$ cat config.mk
export PLATFORM = ihp-sg13g2
export DESIGN_NAME = mdu_ctrl
export DESIGN_NICKNAME = d
export VERILOG_FILES = /design/src/rtl/mdu_pkg.sv /design/src/rtl/mdu_div_iter.sv /design/src/rtl/mdu_ctrl.sv
export SDC_FILE = /design/constraint.sdc
export NUM_CORES = 2
export LEC_CHECK = 0
export BUFFER_PORTS_ARGS = -buffer_cell sg13g2_buf_2
export CAP_MARGIN = 20
export CORE_UTILIZATION = 35
export CTS_CLUSTER_SIZE = 4
export DETAILED_ROUTE_END_ITERATION = 6
export HOLD_SLACK_MARGIN = 0.06
export MAX_ROUTING_LAYER = Metal4
export PLACE_DENSITY = 0.48
export SLEW_MARGIN = 20
export SYNTH_ARGS = -nofsm -noshare
export SYNTH_HDL_FRONTEND = slang
export SYNTH_HIERARCHICAL = 1
export SYNTH_SLANG_ARGS = --single-unit
$ cat constraint.sdc
create_clock -name clk -period 15.8 [get_ports clk]
set_clock_uncertainty 0.1 [all_clocks]
set_input_delay 0.79 -clock clk [delete_from_list [all_inputs] [get_ports clk]]
set_output_delay 0.79 -clock clk [all_outputs]
set_load 0.05 [all_outputs]
$ cat src/rtl/mdu_pkg.sv
// Shared op encodings and FSM state type for the multiply/divide unit.
package mdu_pkg;

  localparam logic [2:0] OP_MULTU = 3'b000;
  localparam logic [2:0] OP_MULT  = 3'b001;
  localparam logic [2:0] OP_DIVU  = 3'b010;
  localparam logic [2:0] OP_DIV   = 3'b011;
  localparam logic [2:0] OP_MTHI  = 3'b100;
  localparam logic [2:0] OP_MTLO  = 3'b101;
  localparam logic [2:0] OP_MADD  = 3'b110;
  localparam logic [2:0] OP_MSUB  = 3'b111;

  typedef enum logic [1:0] {
    ST_IDLE,
    ST_MUL,
    ST_DIV,
    ST_FIX
  } mdu_state_e;

endpackage

$ cat src/rtl/mdu_div_iter.sv
// Radix-2 restoring divider datapath: one quotient bit per step on unsigned magnitudes.
// Divisor zero naturally yields an all-ones quotient and the dividend as remainder.
module mdu_div_iter
  import mdu_pkg::*;
#(
  parameter int unsigned WIDTH = 32
) (
  input  logic             clk,
  input  logic             rst,
  input  logic             load,
  input  logic             step,
  input  logic             clear,
  input  logic [WIDTH-1:0] dividend,
  input  logic [WIDTH-1:0] divisor,
  output logic [WIDTH-1:0] quotient,
  output logic [WIDTH-1:0] remainder,
  output logic             last_c
);

  localparam int unsigned CNT_W = $clog2(WIDTH + 1);

  logic [WIDTH-1:0] dvs;
  logic [CNT_W-1:0] cnt;
  logic [WIDTH:0]   shifted_c;
  logic             ge_c;

  always_comb begin
    shifted_c = {remainder, quotient[WIDTH-1]};
    ge_c      = shifted_c >= {1'b0, dvs};
    last_c    = (cnt == CNT_W'(WIDTH - 1));
  end

  // Quotient register doubles as the dividend shift register.
  always_ff @(posedge clk or negedge rst) begin
    if (!rst) begin
      quotient  <= '0;
      remainder <= '0;
      dvs       <= '0;
      cnt       <= '0;
    end else if (clear) begin
      quotient  <= '0;
      remainder <= '0;
      dvs       <= '0;
      cnt       <= '0;
    end else if (load) begin
      quotient  <= dividend;
      remainder <= '0;
      dvs       <= divisor;
      cnt       <= '0;
    end else if (step) begin
      remainder <= ge_c ? WIDTH'(shifted_c - {1'b0, dvs}) : shifted_c[WIDTH-1:0];
      quotient  <= {quotient[WIDTH-2:0], ge_c};
      cnt       <= cnt + CNT_W'(1);
    end
  end

endmodule

$ cat src/rtl/mdu_ctrl.sv
// EXE-stage multiply/divide controller and HI/LO owner (pipelined multiply, iterative divide).
// Define MDU_MACC_EN to enable MADD/MSUB (ops 110/111); otherwise those ops are no-ops.
module mdu_ctrl
  import mdu_pkg::*;
#(
  parameter int unsigned WIDTH      = 32,
  parameter int unsigned MUL_STAGES = 2
) (
  input  logic             clk,
  input  logic             rst,
  input  logic             start,
  input  logic [2:0]       op,
  input  logic [WIDTH-1:0] a,
  input  logic [WIDTH-1:0] b,
  input  logic             flush,
  output logic             busy,
  output logic             done,
  output logic [WIDTH-1:0] hi,
  output logic [WIDTH-1:0] lo
);

  localparam int unsigned PW    = 2 * WIDTH;
  localparam int unsigned CNT_W = $clog2(MUL_STAGES + 2);

  mdu_state_e                   state;
  logic [CNT_W-1:0]             mul_cnt;
  logic [MUL_STAGES-1:0][PW-1:0] pipe;
  logic                         q_neg, r_neg;
`ifdef MDU_MACC_EN
  logic                         macc, msub;
`endif

  logic             op_signed_c, op_mul_c, op_div_c, accept_c;
  logic             mul_load_c, div_load_c, div_step_c, div_last_c;
  logic [PW-1:0]    a_ext_c, b_ext_c, prod_c, mul_res_c;
  logic [WIDTH-1:0] a_mag_c, b_mag_c, quo, rem;
  logic [CNT_W-1:0] mul_last_c;

  always_comb begin
    op_signed_c = (op != OP_MULTU) && (op != OP_DIVU);
`ifdef MDU_MACC_EN
    op_mul_c    = (op == OP_MULTU) || (op == OP_MULT) || (op == OP_MADD) || (op == OP_MSUB);
`else
    op_mul_c    = (op == OP_MULTU) || (op == OP_MULT);
`endif
    op_div_c    = (op == OP_DIVU) || (op == OP_DIV);
    accept_c    = (state == ST_IDLE) && start && !flush;
    mul_load_c  = accept_c && op_mul_c;
    div_load_c  = accept_c && op_div_c;
    div_step_c  = (state == ST_DIV) && !flush;
    a_ext_c     = {{WIDTH{op_signed_c & a[WIDTH-1]}}, a};
    b_ext_c     = {{WIDTH{op_signed_c & b[WIDTH-1]}}, b};
    prod_c      = a_ext_c * b_ext_c;
    a_mag_c     = (op_signed_c && a[WIDTH-1]) ? -a : a;
    b_mag_c     = (op_signed_c && b[WIDTH-1]) ? -b : b;
`ifdef MDU_MACC_EN
    mul_last_c  = macc ? CNT_W'(MUL_STAGES) : CNT_W'(MUL_STAGES - 1);
    if (!macc)     mul_res_c = pipe[MUL_STAGES-1];
    else if (msub) mul_res_c = {hi, lo} - pipe[MUL_STAGES-1];
    else           mul_res_c = {hi, lo} + pipe[MUL_STAGES-1];
`else
    mul_last_c  = CNT_W'(MUL_STAGES - 1);
    mul_res_c   = pipe[MUL_STAGES-1];
`endif
  end

  // Product enters stage 0 at the start edge and ripples to the last stage.
  always_ff @(posedge clk or negedge rst) begin
    if (!rst) begin
      pipe <= '0;
    end else begin
      if (mul_load_c) pipe[0] <= prod_c;
      for (int i = 1; i < MUL_STAGES; i++) pipe[i] <= pipe[i-1];
    end
  end

  mdu_div_iter #(.WIDTH(WIDTH)) u_div (
    .clk       (clk),
    .rst       (rst),
    .load      (div_load_c),
    .step      (div_step_c),
    .clear     (flush),
    .dividend  (a_mag_c),
    .divisor   (b_mag_c),
    .quotient  (quo),
    .remainder (rem),
    .last_c    (div_last_c)
  );

  always_ff @(posedge clk or negedge rst) begin
    if (!rst) begin
      state   <= ST_IDLE;
      busy    <= 1'b0;
      done    <= 1'b0;
      hi      <= '0;
      lo      <= '0;
      mul_cnt <= '0;
      q_neg   <= 1'b0;
      r_neg   <= 1'b0;
`ifdef MDU_MACC_EN
      macc    <= 1'b0;
      msub    <= 1'b0;
`endif
    end else begin
      done <= 1'b0;
      if (flush) begin
        state <= ST_IDLE;
        busy  <= 1'b0;
      end else begin
        case (state)
          ST_IDLE: if (start) begin
            case (op)
              OP_MTHI: hi <= a;
              OP_MTLO: lo <= a;
              OP_DIVU, OP_DIV: begin
                state <= ST_DIV;
                busy  <= 1'b1;
                q_neg <= op_signed_c & (a[WIDTH-1] ^ b[WIDTH-1]);
                r_neg <= op_signed_c & a[WIDTH-1];
              end
              default: if (op_mul_c) begin
                state   <= ST_MUL;
                busy    <= 1'b1;
                mul_cnt <= '0;
`ifdef MDU_MACC_EN
                macc    <= (op == OP_MADD) || (op == OP_MSUB);
                msub    <= (op == OP_MSUB);
`endif
              end
            endcase
          end
          ST_MUL: begin
            if (mul_cnt == mul_last_c) begin
              {hi, lo} <= mul_res_c;
              state    <= ST_IDLE;
              busy     <= 1'b0;
              done     <= 1'b1;
            end else begin
              mul_cnt <= mul_cnt + CNT_W'(1);
            end
          end
          ST_DIV: if (div_last_c) state <= ST_FIX;
          ST_FIX: begin
            lo    <= q_neg ? -quo : quo;
            hi    <= r_neg ? -rem : rem;
            state <= ST_IDLE;
            busy  <= 1'b0;
            done  <= 1'b1;
          end
          default: begin
            state <= ST_IDLE;
            busy  <= 1'b0;
          end
        endcase
      end
    end
  end

endmodule

==> summary.txt <==
Clocking
  – Maximum root-to-sink buffer count: 3
  – Root buf cell: sg13g2_buf_16
  – Number of buffers inserted by post-CTS setup repair: 0
  – Clock-pin slew of the registers on the worst-case setup and hold paths: ~0.02 ns
  – Count of cells resized by post-cts repair: 0
  – Number of buffers created by CTS: between 90 and 100
  – Clock tree from TritonCTS: built
  – CTS hold repair buffers: 0
  – Number of H-tree levels: 4
  – Worst-Skew Late Latency: roughly 0.34 ns
  – Sinks on the clock net: between 300 and 400

Place
  – # port buffers: 136
  – Post-DP HPWL: roughly 310000 um
  – Final weighted congestion of routability-driven global placement: 0.651
  – Placed Instance Area: roughly 120000 um2
  – Pre-CTS setup slack: between 7 and 8 ns

Final layout
  – Layout cell share with drive strength beyond 1: under 10%
  – Synth-to-Final Area Change: -1.92%
  – Final cell area excluding filler cells: approximately 130000 um2
  – Net count, final: between 10000 and 15000
  – Leading cell types in the layout, fill and taps excluded: sg13g2_nand2_1, sg13g2_xnor2_1, sg13g2_o21ai_1
  – Post-route core utilization: roughly a third
  – Commonest non-fill, non-tap cell in the layout: sg13g2_nand2_1
  – Register Area: 14800 um2
  – Area taken by multi-input logic gates: between 100000 and 150000 um2
  – Filler instances: approximately 25000

Timing
  – Total of endpoints with negative setup slack in the final report: 0
  – Max-fanout violation count: 1
  – Unrepaired setup endpoints after global routing: no
  – Hold violation count in the final report: 0
  – Least setup slack across all paths after layout: slightly below 8 ns
  – Minimum clock period after layout: approximately 8 ns
  – Number of max-slew violations in the final report: 0
  – Upper clock frequency limit: about 0.12 GHz
  – TNS Setup: 0 ns
  – Normalized max-slew margin: between 60% and 70%
  – Share of the clock period used by the worst path: between 50% and 60%
  – Worst-margin pin slew: between 0.8 and 0.9 ns

Global route
  – Wire length of the first global-routing pass: around 520000 um
  – Number of global-route vias before repair: 71349
  – Number of antenna violations at the first check in global routing: 6
  – Maximum number of pins on one net before global-route repair: 17
  – Gr ovfl total: 0
  – All-Layer GR Usage: about 15%

Route
  – Detailed-routing wirelength on Metal2: 166000 um
  – Average wire per cell in the routed design: about 31 um
  – Number of remaining DRC errors: 0
  – Routed Metal4 length: between 20000 and 25000 um
  – Drt via density: 6.49
  – Iteration-0 DRC count of the detailed router: roughly 4900
  – Detail Route Metal3 WL: about 170000 um
  – Total number of vias: between 70000 and 80000
  – Top layer in use: Metal4
  – DRT antenna net count: 0
  – Total length of routed wires: 360000 um
  – Number of iterations in the first detailed-routing pass: 6

Floorplan
  – Tap cells: 0
  – Die area: around 420000 um2
  – Std-Cell Rows: approximately 160
  – I/O pin count: about 140
  – Height of the die: roughly 650 um
  – Starting density of the core: 35.2%
  – Die Width: about 650 um
  – Total core area: 372000 um2

Worst setup path
  – Worst stage delay on the critical path: roughly 0.34 ns
  – Data required, critical path: roughly 16 ns
  – Worst-path fanout max: 7
  – Launching instance or port of the critical path: b[9]
  – Startpoint of the worst register-to-register path: u_div/remainder[2]
  – Cell with the most instances on the worst path: sg13g2_o21ai_1
  – Nature of the critical path startpoint: input pin
  – Cell with the largest stage delay on the worst path: sg13g2_nor3_1
  – Classification of the worst setup path: input pin to register
  – Critical Path Sink Type: register
  – Arrival time at the worst endpoint: about 8.1 ns

Status
  – Status: finished, violations left
  – Failing checks: max-fanout violations

Synthesis
  – Fraction of the yosys area taken by sequential cells: 11.3%
  – Yosys reg bits: slightly above 300
  – Post-Syn Area: between 100000 and 150000 um2
  – Unique cell type count in the Yosys netlist: 41
  – Synth Instances: 11699
  – Post-synth net total: 11770
  – Predominant post-synthesis flop cell: sg13g2_dfrbpq_1
  – Cell accounting for the most synthesized area: sg13g2_xnor2_1
  – Area share of the largest cell type after synthesis: roughly a fifth
  – Largest cells by area after synthesis: sg13g2_xnor2_1, sg13g2_dfrbpq_1, sg13g2_nand2_1
  – Ys Warns: 4
  – Per-instance average area after synthesis: about 11 um2

Hold path
  – Worst min path class: register to register
  – Critical hold path startpoint: pipe[37]

Flow run
  – Number of maximum-capacitance constraint violations: 0
area by class of cell:
cell class              count  share of cell area, %
flip-flops and latches    302                   11.5
diodes                      2                0.00846
clock inverters             1                0.00564
repair buffers            978                   5.71
inverters                 286                   1.22
multi-input cells        9794                   78.2
clock buffers              97                   3.42
Yosys cell counts, drive strengths merged, types with 31 or more instances:
cell type,instances
nand2,2003
xnor2,1845
buf,1317
o21ai,1217
nor2,863
a21oi,796
xor2,562
dfrbpq,302
and2,299
inv,286
nand2b,274
or2,272
a22oi,253
a21o,247
nand4,221
nand3,191
nor2b,190
nor3,159
a221oi,124
and3,70
or3,58
nor4,38
mux2,37
and4,31
nand3b,31
critical path, delay by kind of cell:
kind	cells	cell delay, ns
buffers and inverters	5	1.07
and+or+nand+nor	16	2.74
xor gates and xnor gates	6	1.04
AOI/OAI and AO/OA	17	2.49
per-stage QoR:
stage | std cells | hold slack, ns
2_1_floorplan | 11699 | 0.0927
3_3_place_gp | 11360 | 0.0971
3_5_place_dp | 11360 | 0.0957
4_1_cts | 11458 | 0.0973
5_1_grt | 11459 | 0.108
6_report | 11460 | 0.100
flip-flops by register name (all words and copies together) (netlist names):
signal,count
lo,32
mul_res_c,64
u_div/remainder,32
mul_cnt,2
busy,1
u_div/quotient,32
pipe,64
q_neg,1
u_div/cnt,6
r_neg,1
hi,32
state,2
done,1
u_div/dvs,32
cells by family (layout without fill, tap and decap cells):
family	count (synthesis)	after routing	synth area share, %
XOR/XNOR	2407	2407	26.6
flip-flops	302	302	11.3
buffers and inverters	1603	1362	12.1
multiplexers	37	37	0.512
AND/OR/NAND/NOR	4713	4713	29.7
other	0	2	0
AO/OA/AOI/OAI	2637	2637	19.8
final timing paths:
path / endpoint / slack, ns / cells after the start
setup / recovery: pipe[63] / 7.78 / 44
hold / removal: mul_res_c[37] / 0.10 / 0
setup reg to reg: hi[31] / 11.56 / 25
hold reg to reg: mul_res_c[37] / 0.10 / 0
max in group asynchronous: mul_res_c[27] / 13.38 / 7
min in group asynchronous: hi[8] / 0.56 / 1
per-layer routing:
metal / vias to the layer above / track usage [%]
Metal2: 34276 / 23.4
Metal1: 37838 / -
Metal3: 2225 / 18.9
Metal5: - / -
Metal4: 0 / 0.811
Power is not shown: default switching activity piles up to over one toggle a cycle in this logic, so the estimate is an artifact.
